$ cat config.mk
export PLATFORM = asap7
export DESIGN_NAME = bist_control_flat
export DESIGN_NICKNAME = d
export VERILOG_FILES = /design/src/rtl/bist_pkg.sv /design/src/rtl/bist_control_if.sv /design/src/rtl/bist_control.sv /design/src/flat_wrapper.sv
export SDC_FILE = /design/constraint.sdc
export NUM_CORES = 1
export LEC_CHECK = 0
export BUFFER_PORTS_ARGS = -buffer_cell BUFx2_ASAP7_75t_R
export CAP_MARGIN = 20
export CELL_PAD_IN_SITES_DETAIL_PLACEMENT = 0
export CELL_PAD_IN_SITES_GLOBAL_PLACEMENT = 1
export CORE_MARGIN = 3
export CORE_UTILIZATION = 38
export CORNER = TC
export CTS_CLUSTER_DIAMETER = 10
export DETAILED_ROUTE_END_ITERATION = 8
export PLACE_DENSITY = 0.82
export SLEW_MARGIN = 20
export SYNTH_ARGS = -nofsm -noshare
export SYNTH_HDL_FRONTEND = slang
export SYNTH_SLANG_ARGS = --single-unit
$ cat constraint.sdc
# times in ps, capacitances in fF
create_clock -name clk -period 305 [get_ports clk]
set_clock_uncertainty 20 [all_clocks]
set_input_delay 30.5 -clock clk [delete_from_list [all_inputs] [get_ports clk]]
set_output_delay 30.5 -clock clk [all_outputs]
set_load 1 [all_outputs]
$ cat src/rtl/bist_pkg.sv
// Shared definitions for the March BIST controller: FSM states and the
// fixed five-element March table (one bit per element, indexed by element).
package bist_pkg;

    typedef enum logic [2:0] {
        S_IDLE,
        S_SETUP,
        S_RD,
        S_WR,
        S_DONE
    } state_t;

    localparam int NUM_ELEM = 5;
    localparam logic [2:0] LAST_ELEM = 3'(NUM_ELEM - 1);

    // Bit i describes element Ei.
    // E0 up w0 | E1 up r0,w1 | E2 up r1,w0 | E3 down r0,w1 | E4 down r1,w0
    localparam logic [NUM_ELEM-1:0] ELEM_UP       = 5'b00111;
    localparam logic [NUM_ELEM-1:0] ELEM_HAS_READ = 5'b11110;
    localparam logic [NUM_ELEM-1:0] ELEM_RD_VAL   = 5'b10100;
    localparam logic [NUM_ELEM-1:0] ELEM_WR_VAL   = 5'b01010;

endpackage

$ cat src/rtl/bist_control_if.sv
// Control/status bundle between the BIST sequencer and its environment
// (start request, address counter, memory strobes).
interface bist_control_if;
    logic start;
    logic c_out;
    logic status;
    logic done;
    logic wr_en;
    logic read_en;
    logic rst_adr;
    logic pr_res_adr;
    logic enable;
    logic up_down;
    logic data_bit;

    // Sequencer side.
    modport master (
        input  start, c_out,
        output status, done, wr_en, read_en, rst_adr, pr_res_adr,
               enable, up_down, data_bit
    );

    // Environment side (start source, address counter, memory).
    modport slave (
        output start, c_out,
        input  status, done, wr_en, read_en, rst_adr, pr_res_adr,
               enable, up_down, data_bit
    );
endinterface

$ cat src/rtl/bist_control.sv
// Moore FSM sequencing a 5-element March test. Outputs decode only from the
// registered state and element index, so there is no input-to-output path.
module bist_control
    import bist_pkg::*;
(
    input  logic            clk,
    input  logic            rst,
    bist_control_if.master  bus
);

    state_t     state_q, state_d;
    logic [2:0] elem_q,  elem_d;

    logic status_o, done_o, wr_en_o, read_en_o, rst_adr_o, pr_res_adr_o;
    logic enable_o, up_down_o, data_bit_o;

    // State and element index registers.
    always_ff @(posedge clk or posedge rst) begin
        if (rst) begin
            state_q <= S_IDLE;
            elem_q  <= 3'd0;
        end else begin
            state_q <= state_d;
            elem_q  <= elem_d;
        end
    end

    // Next state: elements advance only on terminal count seen during a write.
    always_comb begin
        state_d = state_q;
        elem_d  = elem_q;
        case (state_q)
            S_IDLE, S_DONE: begin
                if (bus.start) begin
                    state_d = S_SETUP;
                    elem_d  = 3'd0;
                end
            end
            S_SETUP: state_d = ELEM_HAS_READ[elem_q] ? S_RD : S_WR;
            S_RD:    state_d = S_WR;
            S_WR: begin
                if (bus.c_out) begin
                    if (elem_q == LAST_ELEM) begin
                        state_d = S_DONE;
                    end else begin
                        state_d = S_SETUP;
                        elem_d  = elem_q + 3'd1;
                    end
                end else if (ELEM_HAS_READ[elem_q]) begin
                    state_d = S_RD;
                end
            end
            default: state_d = S_IDLE;
        endcase
    end

    // Output decode from registered state/element only.
    always_comb begin
        status_o     = 1'b0;
        done_o       = 1'b0;
        wr_en_o      = 1'b0;
        read_en_o    = 1'b0;
        rst_adr_o    = 1'b0;
        pr_res_adr_o = 1'b0;
        enable_o     = 1'b0;
        up_down_o    = 1'b0;
        data_bit_o   = 1'b0;
        case (state_q)
            S_SETUP: begin
                status_o     = 1'b1;
                up_down_o    = ELEM_UP[elem_q];
                rst_adr_o    = ELEM_UP[elem_q];
                pr_res_adr_o = ~ELEM_UP[elem_q];
            end
            S_RD: begin
                status_o   = 1'b1;
                read_en_o  = 1'b1;
                up_down_o  = ELEM_UP[elem_q];
                data_bit_o = ELEM_RD_VAL[elem_q];
            end
            S_WR: begin
                status_o   = 1'b1;
                wr_en_o    = 1'b1;
                enable_o   = 1'b1;
                up_down_o  = ELEM_UP[elem_q];
                data_bit_o = ELEM_WR_VAL[elem_q];
            end
            S_DONE:  done_o = 1'b1;
            default: ;
        endcase
    end

    assign bus.status     = status_o;
    assign bus.done       = done_o;
    assign bus.wr_en      = wr_en_o;
    assign bus.read_en    = read_en_o;
    assign bus.rst_adr    = rst_adr_o;
    assign bus.pr_res_adr = pr_res_adr_o;
    assign bus.enable     = enable_o;
    assign bus.up_down    = up_down_o;
    assign bus.data_bit   = data_bit_o;

endmodule

$ cat src/flat_wrapper.sv
// flat-port wrapper written by rule: the top's interface ports become plain ports
module bist_control_flat import bist_pkg::*;
  (clk, rst, bus_start, bus_c_out, bus_status, bus_done, bus_wr_en, bus_read_en, bus_rst_adr, bus_pr_res_adr, bus_enable, bus_up_down, bus_data_bit);
  bist_control_if bus_i ();
  input  logic clk;
  input  logic rst;
  input wire logic [$bits(bus_i.start)-1:0] bus_start;
  input wire logic [$bits(bus_i.c_out)-1:0] bus_c_out;
  output wire logic [$bits(bus_i.status)-1:0] bus_status;
  output wire logic [$bits(bus_i.done)-1:0] bus_done;
  output wire logic [$bits(bus_i.wr_en)-1:0] bus_wr_en;
  output wire logic [$bits(bus_i.read_en)-1:0] bus_read_en;
  output wire logic [$bits(bus_i.rst_adr)-1:0] bus_rst_adr;
  output wire logic [$bits(bus_i.pr_res_adr)-1:0] bus_pr_res_adr;
  output wire logic [$bits(bus_i.enable)-1:0] bus_enable;
  output wire logic [$bits(bus_i.up_down)-1:0] bus_up_down;
  output wire logic [$bits(bus_i.data_bit)-1:0] bus_data_bit;
  assign bus_i.start = bus_start;
  assign bus_i.c_out = bus_c_out;
  assign bus_status = bus_i.status;
  assign bus_done = bus_i.done;
  assign bus_wr_en = bus_i.wr_en;
  assign bus_read_en = bus_i.read_en;
  assign bus_rst_adr = bus_i.rst_adr;
  assign bus_pr_res_adr = bus_i.pr_res_adr;
  assign bus_enable = bus_i.enable;
  assign bus_up_down = bus_i.up_down;
  assign bus_data_bit = bus_i.data_bit;
  bist_control u_core (.clk(clk), .rst(rst), .bus(bus_i));
endmodule
==> results of run 1 <==
==> area by class of cell <==
type | count | area (um2) | share of cell area [%]
Clock buffer | 3 | 0.219 | 2.57
Multi-Input combinational cell | 36 | 3.41 | 40.1
Sequential cell | 6 | 2.27 | 26.8
Tie cell | 6 | 0.262 | 3.09
Tap cell | 28 | 0.816 | 9.61
Inverter | 10 | 0.496 | 5.83
Timing Repair Buffer | 14 | 1.02 | 12.0
==> worst max-delay path by stage <==
| stage | startpoint | end | slack (ps) | cells after the start |
|---|---|---|---|---|
| floorplan | u_core.state_q[1]$_DFFE_PP0P_ | u_core.elem_q[1]$_DFFE_PP0P_ | 80 | 4 |
| global placement | u_core.state_q[2]$_DFFE_PP0P_ | u_core.state_q[2]$_DFFE_PP0P_ | 62 | 4 |
| detailed placement | u_core.state_q[2]$_DFFE_PP0P_ | u_core.state_q[2]$_DFFE_PP0P_ | 63 | 4 |
| CTS | u_core.state_q[2]$_DFFE_PP0P_ | bus_data_bit | 27 | 3 |
| global route | u_core.state_q[2]$_DFFE_PP0P_ | bus_data_bit | 17 | 3 |
| finish | u_core.state_q[2]$_DFFE_PP0P_ | bus_data_bit | 26 | 3 |
==> kinds of logic (layout without fill, tap and decap cells) <==
logic type / count (synthesis) / count (layout) / share of synthesized area (%)
buffers and inverters: 14 / 27 / 13.2
AND/OR/NAND/NOR: 23 / 23 / 31.6
other: 1 / 6 / 0.662
AO/OA/AOI/OAI: 13 / 13 / 20.1
flip-flops: 6 / 6 / 34.4
==> where the power goes <==
| group | switching, mW | leakage (nW) | internal, mW | total [mW] |
|---|---|---|---|---|
| Clock | 0.00818 | 0.205 | 0.00996 | 0.0181 |
| Sequential | 0.0215 | 1.02 | 0.0365 | 0.0580 |
| Combinational | 0.0466 | 4.47 | 0.0624 | 0.109 |
==> layout by cell type (no fill, tap or decap) <==
| cell type | synthesis | routed |
|---|---|---|
| AND2x2 | 3 | 3 |
| DFFASRHQNx1 | 6 | 6 |
| AO21x2 | 2 | 2 |
| INVx4 | 1 | 1 |
| BUFx2 | 2 | 17 |
| NOR2x1 | 1 | 1 |
| INVx2 | 1 | 1 |
| AND4x1 | 4 | 4 |
| TIEHIx1 | 1 | 6 |
| NAND2x1 | 3 | 3 |
| OR3x1 | 3 | 3 |
| AO32x1 | 2 | 2 |
| OA21x2 | 4 | 4 |
| AO21x1 | 4 | 4 |
| OR2x2 | 1 | 1 |
| AND3x1 | 7 | 7 |
| INVx1 | 8 | 8 |
| AO22x1 | 1 | 1 |
| OR4x1 | 1 | 1 |
==> metrics by stage <==
step	instances	total power, mW
6_report	103	0.185
3_3_place_gp	98	0.169
4_1_cts	103	0.187
3_5_place_dp	98	0.168
2_1_floorplan	62	0.149
5_1_grt	103	0.194
==> critical path, stage by stage (launching register included) <==
cell	delay [ps]
DFFASRHQNx1	93
AND3x1	50
AO32x1	28
BUFx2	20
==> sequential cells by signal (all words and copies together), names as in the netlist <==
name            cells
u_core.elem_q       3
u_core.state_q      3
==> routing by layer <==
metal | up-vias | wire [um] | global-route usage [%]
M7 | - | 0 | 0
M6 | 0 | 0 | 0
M5 | 0 | 12 | 1.72
M4 | 7 | 27 | 1.43
M3 | 35 | 48 | 2.16
M2 | 278 | 59 | 3.81
M1 | 224 | - | -
==> flow_metrics.py, run 1 <==
metrics = {
    "routing": {
        "drtIter0Drc": 8,
        "wirelength_um": 149,
        "antenna_left": 0,
        "first_pass_iters": 2,
        "drc": 0,
        "routed_via_density": 5.28,
        "wl_per_cell_um": 1.45,
        "num_vias": 544,
    },
    "power_and_ir_drop": {
        "ir_drop_mv": 4.16,
        "p_per_area_mw_per_mm2": 21800,
        "p_leak_nw": 5.70,
    },
    "worst_setup_path": {
        "cp-end-kind": "primary output",
        "reg2regPathDepth": 4,
        "rr_startpoint": "u_core.state_q[2]$_DFFE_PP0P_",
        "path_max_fanout": 12,
        "reg2reg_slack_ps": 63,
        "path_class": "reg2out",
        "worstPathArrival_ps": 228,
        "start_kind": "flop",
        "rr_endpoint": "u_core.elem_q[2]$_DFFE_PP0P_",
        "worst_ep_required_time_ps": 255,
    },
    "timing": {
        "slew_viol_final": 0,
        "setup_viol": 0,
        "tns_ps": 0,
        "period_needed_ps": 279,
        "rsz0062_at_grt": "no",
        "finalCritPeriodShare_pct": 91.4,
        "worst_slack_ps": 26.3,
        "hold_slack_ps": 1.15,
        "max_freq_ghz": 3.59,
        "tightestPinTransition_ps": 92.6,
        "hold_violations": 0,
        "timing.slew.headroom_pct": 71.1,
    },
    "synth": {
        "async_flop_share_pct": 100,
        "synth_area_um2": 6.61,
        "ys_ff_latch": 6,
        "synth_common_cells": "INVx1, AND3x1, DFFASRHQNx1",
        "synth_cell_types": 21,
        "yosysMostFrequentCell": "INVx1",
        "synth_top_cell_area_share_pct": 34.4,
        "yosys-top-cells-area": "DFFASRHQNx1, AND3x1, AND4x1",
        "synth_ff_type": "DFFASRHQNx1",
        "avgSynthCellArea_um2": 0.116,
        "synth_warnings": 1,
        "ys_seq_area_share_pct": 34.4,
        "netlist_instances": 57,
        "post-synth-top-area-cell": "DFFASRHQNx1",
    },
    "global_route": {
        "grt_pass1_wl_um": 220,
        "grt_use_total_pct": 1.79,
        "grt_max_degree": 13,
        "grt_pass1_vias": 479,
        "grt-ovfl-total": 0,
    },
    "floorplanning": {
        "initial_core_util_pct": 42.6,
        "core-area_um2": 15.5,
        "ioPinCount": 13,
        "die_h_um": 10.2,
        "num_rows": 14,
        "dieArea_um2": 103,
        "die_width_um": 10.2,
    },
    "place": {
        "place.gp.congestion": 0.487,
        "dp_slack_ps": 63.4,
        "dp_hpwl_um": 122,
        "place_area_um2": 8.14,
        "port_buffers": 12,
    },
    "finish": {
        "final_layout_size_suffix_gt1_share_pct": 38.7,
        "fin_util_pct": 54.8,
        "stdcell_area_um2": 8.50,
        "area_delta_synth_final_pct": 28.7,
        "final_nets": 81,
        "diodes": 0,
        "fill_cells": 102,
    },
    "clock_tree": {
        "ctsResizeCount": 0,
        "clock_path_buffers": 2,
        "h-tree-depth": 1,
        "cts_hold_buf": 2,
        "insertion_delay_ps": 36,
        "cts_setup_buffers": 0,
        "cts-root-buf": "BUFx2",
        "clock_sinks": 6,
        "cts_tree": "built",
        "cts_buffers": 3,
        "clk_pin_slew_ps": 12,
    },
    "run": {
        "drv_cap": 0,
    },
    "hold_path": {
        "hp-class": "in2async",
    },
    "run_status": {
        "outcome": "complete, no violations",
    },
}
No activity file was read; power rests on OpenSTA's default activity.
==> run 2: changes to the inputs <==
CTS_BUF_LIST = BUFx16f_ASAP7_75t_R   (was default)
==> run 2 against run 1 <==
Critical path depth unchanged. Setup slack better by 5.5 ps. First-iteration DRC count up 38%. Power up 35%. Maximum frequency up 2.0%. Clock power rose to 4.5 times the previous value. Via count up 2.9%. Core utilization up 4.3 points. Final cell count down 0.97%. Sequential cell count unchanged. Global-route usage about the same.
==> flow_metrics.py, run 2 (synthesis gave the netlist of run 1 again) <==
metrics = {
    "worst_setup_path": {
        "slowest_stage": "DFFASRHQNx1",
        "path_max_fanout": 12,
        "path_class": "reg2out",
        "cp-end-kind": "primary output",
        "crit_path_max_incr_delay_ps": 91,
        "start_kind": "flop",
        "worstPathArrival_ps": 223,
        "worst_ep_required_time_ps": 255,
        "crit_path_cell_trace": "AND3x1, AO32x1, BUFx2",
    },
    "power_and_ir_drop": {
        "power.internal_uw": 167,
        "p_sw_uw": 82.4,
        "seqPwrFrac_pct": 23.4,
        "pwr-share-clk_pct": 32.8,
        "pwr-share-comb_pct": 43.8,
        "p_leak_nw": 6.96,
        "p_per_area_mw_per_mm2": 27200,
        "ir_drop_mv": 6.72,
        "swShare_pct": 33.1,
    },
    "timing": {
        "finalCritPeriodShare_pct": 89.6,
        "tns_ps": 0,
        "hold_violations": 0,
        "setup_viol": 0,
        "timing.slew.headroom_pct": 71.3,
        "rsz0062_at_grt": "no",
        "tightestPinTransition_ps": 91.9,
        "max_freq_ghz": 3.66,
        "slew_viol_final": 0,
        "period_needed_ps": 273,
    },
    "place": {
        "place.gp.congestion": 0.487,
        "dp_hpwl_um": 122,
        "place_area_um2": 8.14,
        "dp.cells": 98,
        "port_buffers": 12,
    },
    "global_route": {
        "grt_pass1_vias": 472,
        "m4_usage_pct": 1.43,
        "grt_pass1_wl_um": 224,
        "grt_most_used_layer": "M2",
        "grt_use_total_pct": 1.80,
        "grt-ovfl-total": 0,
        "grt_use_m2_pct": 3.74,
        "grt_use_m3_pct": 2.40,
        "grt_max_degree": 13,
    },
    "routing": {
        "drtIter0Drc": 11,
        "wirelength_um": 153,
        "routed_via_density": 5.49,
        "num_vias": 560,
        "drc": 0,
        "antenna_left": 0,
        "wl_per_cell_um": 1.50,
        "first_pass_iters": 2,
    },
    "clock_tree": {
        "clock_path_buffers": 2,
        "h-tree-depth": 1,
        "cts_tree": "built",
        "cts-root-buf": "BUFx16f",
        "insertion_delay_ps": 34,
        "cts_buffers": 3,
        "clk_pin_slew_ps": 7,
        "clock_sinks": 6,
    },
    "finish": {
        "seqCellArea_um2": 2.27,
        "multi_input_area_um2": 3.41,
        "mostFrequentLayoutCells": "BUFx2, INVx1, AND3x1, DFFASRHQNx1, TIEHIx1",
        "final_layout_size_suffix_gt1_share_pct": 37.8,
        "final_nets": 80,
        "final_cells": 102,
        "area_delta_synth_final_pct": 38.8,
        "stdcell_area_um2": 9.17,
        "layout_commonest_cell": "BUFx2",
        "fill_cells": 90,
        "top_regs": "u_core.elem_q x3, u_core.state_q x3",
        "diodes": 0,
    },
    "floorplanning": {
        "ioPinCount": 13,
        "dieArea_um2": 103,
        "die_h_um": 10.2,
        "core-area_um2": 15.5,
        "num_rows": 14,
        "die_width_um": 10.2,
        "initial_core_util_pct": 42.6,
    },
    "run": {
        "drv_cap": 0,
    },
    "run_status": {
        "outcome": "complete, no violations",
    },
    "hold_path": {
        "hp-class": "in2reg",
    },
}
-- run 2: cell types whose count changed in the layout (fill, tap and decap cells not counted), sizes merged --
| cell | delta |
|---|---|
| BUF | -1 |
-- run 2: per-stage QoR --
stage / power [mW] / worst slack (ps) / hold slack [ps] / utilization (%)
after floorplan: 0.149 / 79.7 / 2.05 / -
final: 0.249 / 31.8 / 3.10 / 59.1
after CTS: 0.251 / 29.9 / 2.47 / 59.1
after global placement: 0.169 / 62.1 / 23.2 / 52.4
after detailed placement: 0.168 / 63.4 / 23.2 / 52.4
after global routing: 0.258 / 23.5 / 3.65 / 59.1
-- run 2: worst paths after layout --
| kind | from | to | slack, ps | cells after the start |
|---|---|---|---|---|
| max | u_core.state_q[2]$_DFFE_PP0P_ | bus_data_bit | 32 | 3 |
| min | bus_start | u_core.state_q[2]$_DFFE_PP0P_ | 3 | 3 |
| max reg2reg | u_core.state_q[2]$_DFFE_PP0P_ | u_core.state_q[2]$_DFFE_PP0P_ | 63 | 4 |
| min reg2reg | u_core.state_q[0]$_DFFE_PP0P_ | u_core.state_q[0]$_DFFE_PP0P_ | 71 | 1 |
| max in group asynchronous | rst | u_core.elem_q[1]$_DFFE_PP0P_ | 248 | 3 |
| min in group asynchronous | rst | u_core.state_q[2]$_DFFE_PP0P_ | 5 | 3 |
-- run 2: layout make-up --
type	count	share of cell area, %
multi-input cells	36	37.2
flip-flops and latches	6	24.8
clock buffers	3	10.5
repair buffers	13	10.3
well taps	28	8.90
inverters	10	5.41
tie cells	6	2.86
-- run 2: repair_timing --
item	CTS	global route
setup buffers	0	0
hold buffers	1	0
endpoints found under the hold margin	6	0
gates resized for setup	0	0
-- run 2: critical path, delay by kind of cell, from the launching register on --
kind	cells	cell delay, ps
compound gates	1	27
flops	1	91
buf+inv	1	20
simple gates	1	49
-- run 2: power by group through the flow --
stage	Clock, mW	Sequential (mW)	Combinational, mW
6_report	0.0817	0.0582	0.109
3_5_place_dp	0	0.0584	0.110
5_1_grt	0.0828	0.0597	0.115
3_3_place_gp	0	0.0584	0.111
4_1_cts	0.0821	0.0581	0.111
2_1_floorplan	0	0.0508	0.0987
-- run 2: routing by layer --
layer | wire (um) | vias up
M6 | 0 | 0
M3 | 54 | 39
M4 | 28 | 7
M7 | 0 | -
M1 | - | 222
M2 | 59 | 292
M5 | 10 | 0
==> run 3: changes to the inputs <==
CORE_UTILIZATION = 41   (was 38)
PLACE_DENSITY = 0.86   (was 0.82)
clock period = 340 ps   (was 305 ps; I/O delays follow)
==> run 3 against run 2 <==
Final cell count fell by 2.0%. Clock power fell by 11%. Via count fell by 1.6%. Setup slack improved by 27 ps. Critical path depth rose by 1. Non-clock buffer count did not move. Clock-buffer cell count did not move. Power fell by 9.9%.
==> flow_metrics.py, run 3 (synthesis gave the netlist of run 1 again) <==
metrics = {
    "run_status": {
        "outcome": "complete, no violations",
    },
    "global_route": {
        "grt_pass1_vias": 522,
        "grt-ovfl-total": 0,
        "grt_pass1_wl_um": 241,
        "grt_use_total_pct": 2.01,
        "grt_max_degree": 13,
    },
    "timing": {
        "timing.slew.headroom_pct": 71.9,
        "setup_viol": 0,
        "period_needed_ps": 281,
        "finalCritPeriodShare_pct": 82.6,
        "rsz0062_at_grt": "no",
        "hold_slack_ps": 6.92,
        "max_freq_ghz": 3.56,
        "tns_ps": 0,
        "tightestPinTransition_ps": 89.8,
        "hold_violations": 0,
        "slew_viol_final": 0,
    },
    "clock_tree": {
        "cts_buffers": 3,
        "insertion_delay_ps": 34,
        "cts_tree": "built",
        "ctsResizeCount": 0,
        "clk_pin_slew_ps": 7,
        "cts_setup_buffers": 0,
        "cts_hold_buf": 1,
        "clock_sinks": 6,
        "clock_path_buffers": 2,
        "cts-root-buf": "BUFx16f",
        "h-tree-depth": 1,
    },
    "finish": {
        "top_regs": "u_core.elem_q x3, u_core.state_q x3",
        "mostFrequentLayoutCells": "BUFx2, INVx1, AND3x1, DFFASRHQNx1, TIEHIx1",
        "fin_util_pct": 65.9,
        "final_nets": 80,
        "final_layout_size_suffix_gt1_share_pct": 37.8,
        "layout_commonest_cell": "BUFx2",
        "diodes": 0,
        "area_delta_synth_final_pct": 38.0,
    },
    "floorplanning": {
        "die_h_um": 10.0,
        "initial_core_util_pct": 47.7,
        "core-area_um2": 13.8,
        "die_width_um": 10.0,
        "num_rows": 13,
        "ioPinCount": 13,
        "dieArea_um2": 100,
    },
    "routing": {
        "wirelength_um": 152,
        "wl_per_cell_um": 1.52,
        "drtIter0Drc": 28,
        "antenna_left": 0,
        "first_pass_iters": 3,
        "num_vias": 551,
        "routed_via_density": 5.51,
        "drc": 0,
    },
    "power_and_ir_drop": {
        "power.internal_uw": 149,
        "p_leak_nw": 6.96,
        "pwr-share-clk_pct": 32.5,
        "p_sw_uw": 75.0,
        "power.total_uw": 224,
        "p_per_area_mw_per_mm2": 24600,
        "pwr-share-comb_pct": 44.0,
        "ir_drop_mv": 5.16,
        "seqPwrFrac_pct": 23.5,
        "swShare_pct": 33.4,
    },
    "worst_setup_path": {
        "worst_ep_required_time_ps": 286,
        "cp-end-kind": "primary output",
        "path_max_fanout": 6,
        "worstPathArrival_ps": 227,
        "path_class": "reg2out",
        "rr_startpoint": "u_core.state_q[1]$_DFFE_PP0P_",
        "setup.worst_path.start": "u_core.state_q[0]$_DFFE_PP0P_",
        "start_kind": "flop",
    },
    "place": {
        "place.gp.congestion": 0.496,
        "port_buffers": 12,
        "dp_hpwl_um": 124,
    },
    "hold_path": {
        "hp-class": "in2async",
    },
    "run": {
        "drv_cap": 0,
    },
}
[run 3: cell counts in the layout (fill, tap and decap cells not counted)]
Identical to the previous run, type by type.
[run 3: stage by stage]
step                instance area, um2  worst slack (ps)  std cells
floorplan                         6.82               115         62
global placement                  8.08              97.5         96
detailed placement                8.08              98.4         96
CTS                               9.11              59.4        100
global route                      9.11              53.3        100
finish                            9.11              59.3        100
[run 3: path summary, 6_finish.rpt]
path                                                 end  slack (ps)  depth (start not counted)
setup / recovery                            bus_data_bit          59                          4
hold / removal             u_core.state_q[2]$_DFFE_PP0P_           7                          3
setup reg to reg            u_core.elem_q[1]$_DFFE_PP0P_          99                          4
hold reg to reg            u_core.state_q[2]$_DFFE_PP0P_          68                          2
max in group asynchronous   u_core.elem_q[0]$_DFFE_PP0P_         281                          3
min in group clk           u_core.state_q[2]$_DFFE_PP0P_           8                          3
[run 3: power by group through the flow]
stage,clock [mW],combinational [mW],sequential [mW]
6_report,0.0730,0.0988,0.0527
2_1_floorplan,0,0.0886,0.0455
5_1_grt,0.0741,0.105,0.0539
4_1_cts,0.0734,0.100,0.0524
3_3_place_gp,0,0.0995,0.0528
3_5_place_dp,0,0.0992,0.0526
[run 3: layer usage]
| metal | track usage [%] | routed length (um) | up-vias |
|---|---|---|---|
| M4 | 1.73 | 26 | 6 |
| M7 | 0 | 0 | - |
| M5 | 1.91 | 10 | 0 |
| M3 | 2.80 | 59 | 31 |
| M6 | 0 | 0 | 0 |
| M1 | - | - | 222 |
| M2 | 3.72 | 55 | 292 |
[run 3: cell type report]
class / instances / area [um2]
sequential: 6 / 2.27
fill: 76 / 4.72
multi-input combinational: 36 / 3.41
clock buffer: 3 / 0.962
tie: 6 / 0.262
inverter: 10 / 0.496
tap: 26 / 0.758
timing repair buffer: 13 / 0.948
[run 3: worst max-delay path, cell delays in order, from the launching register on]
cell and delay [ps]:
DFFASRHQNx1 79, INVx2 25, AND3x1 40, AO32x1 27, BUFx2 19
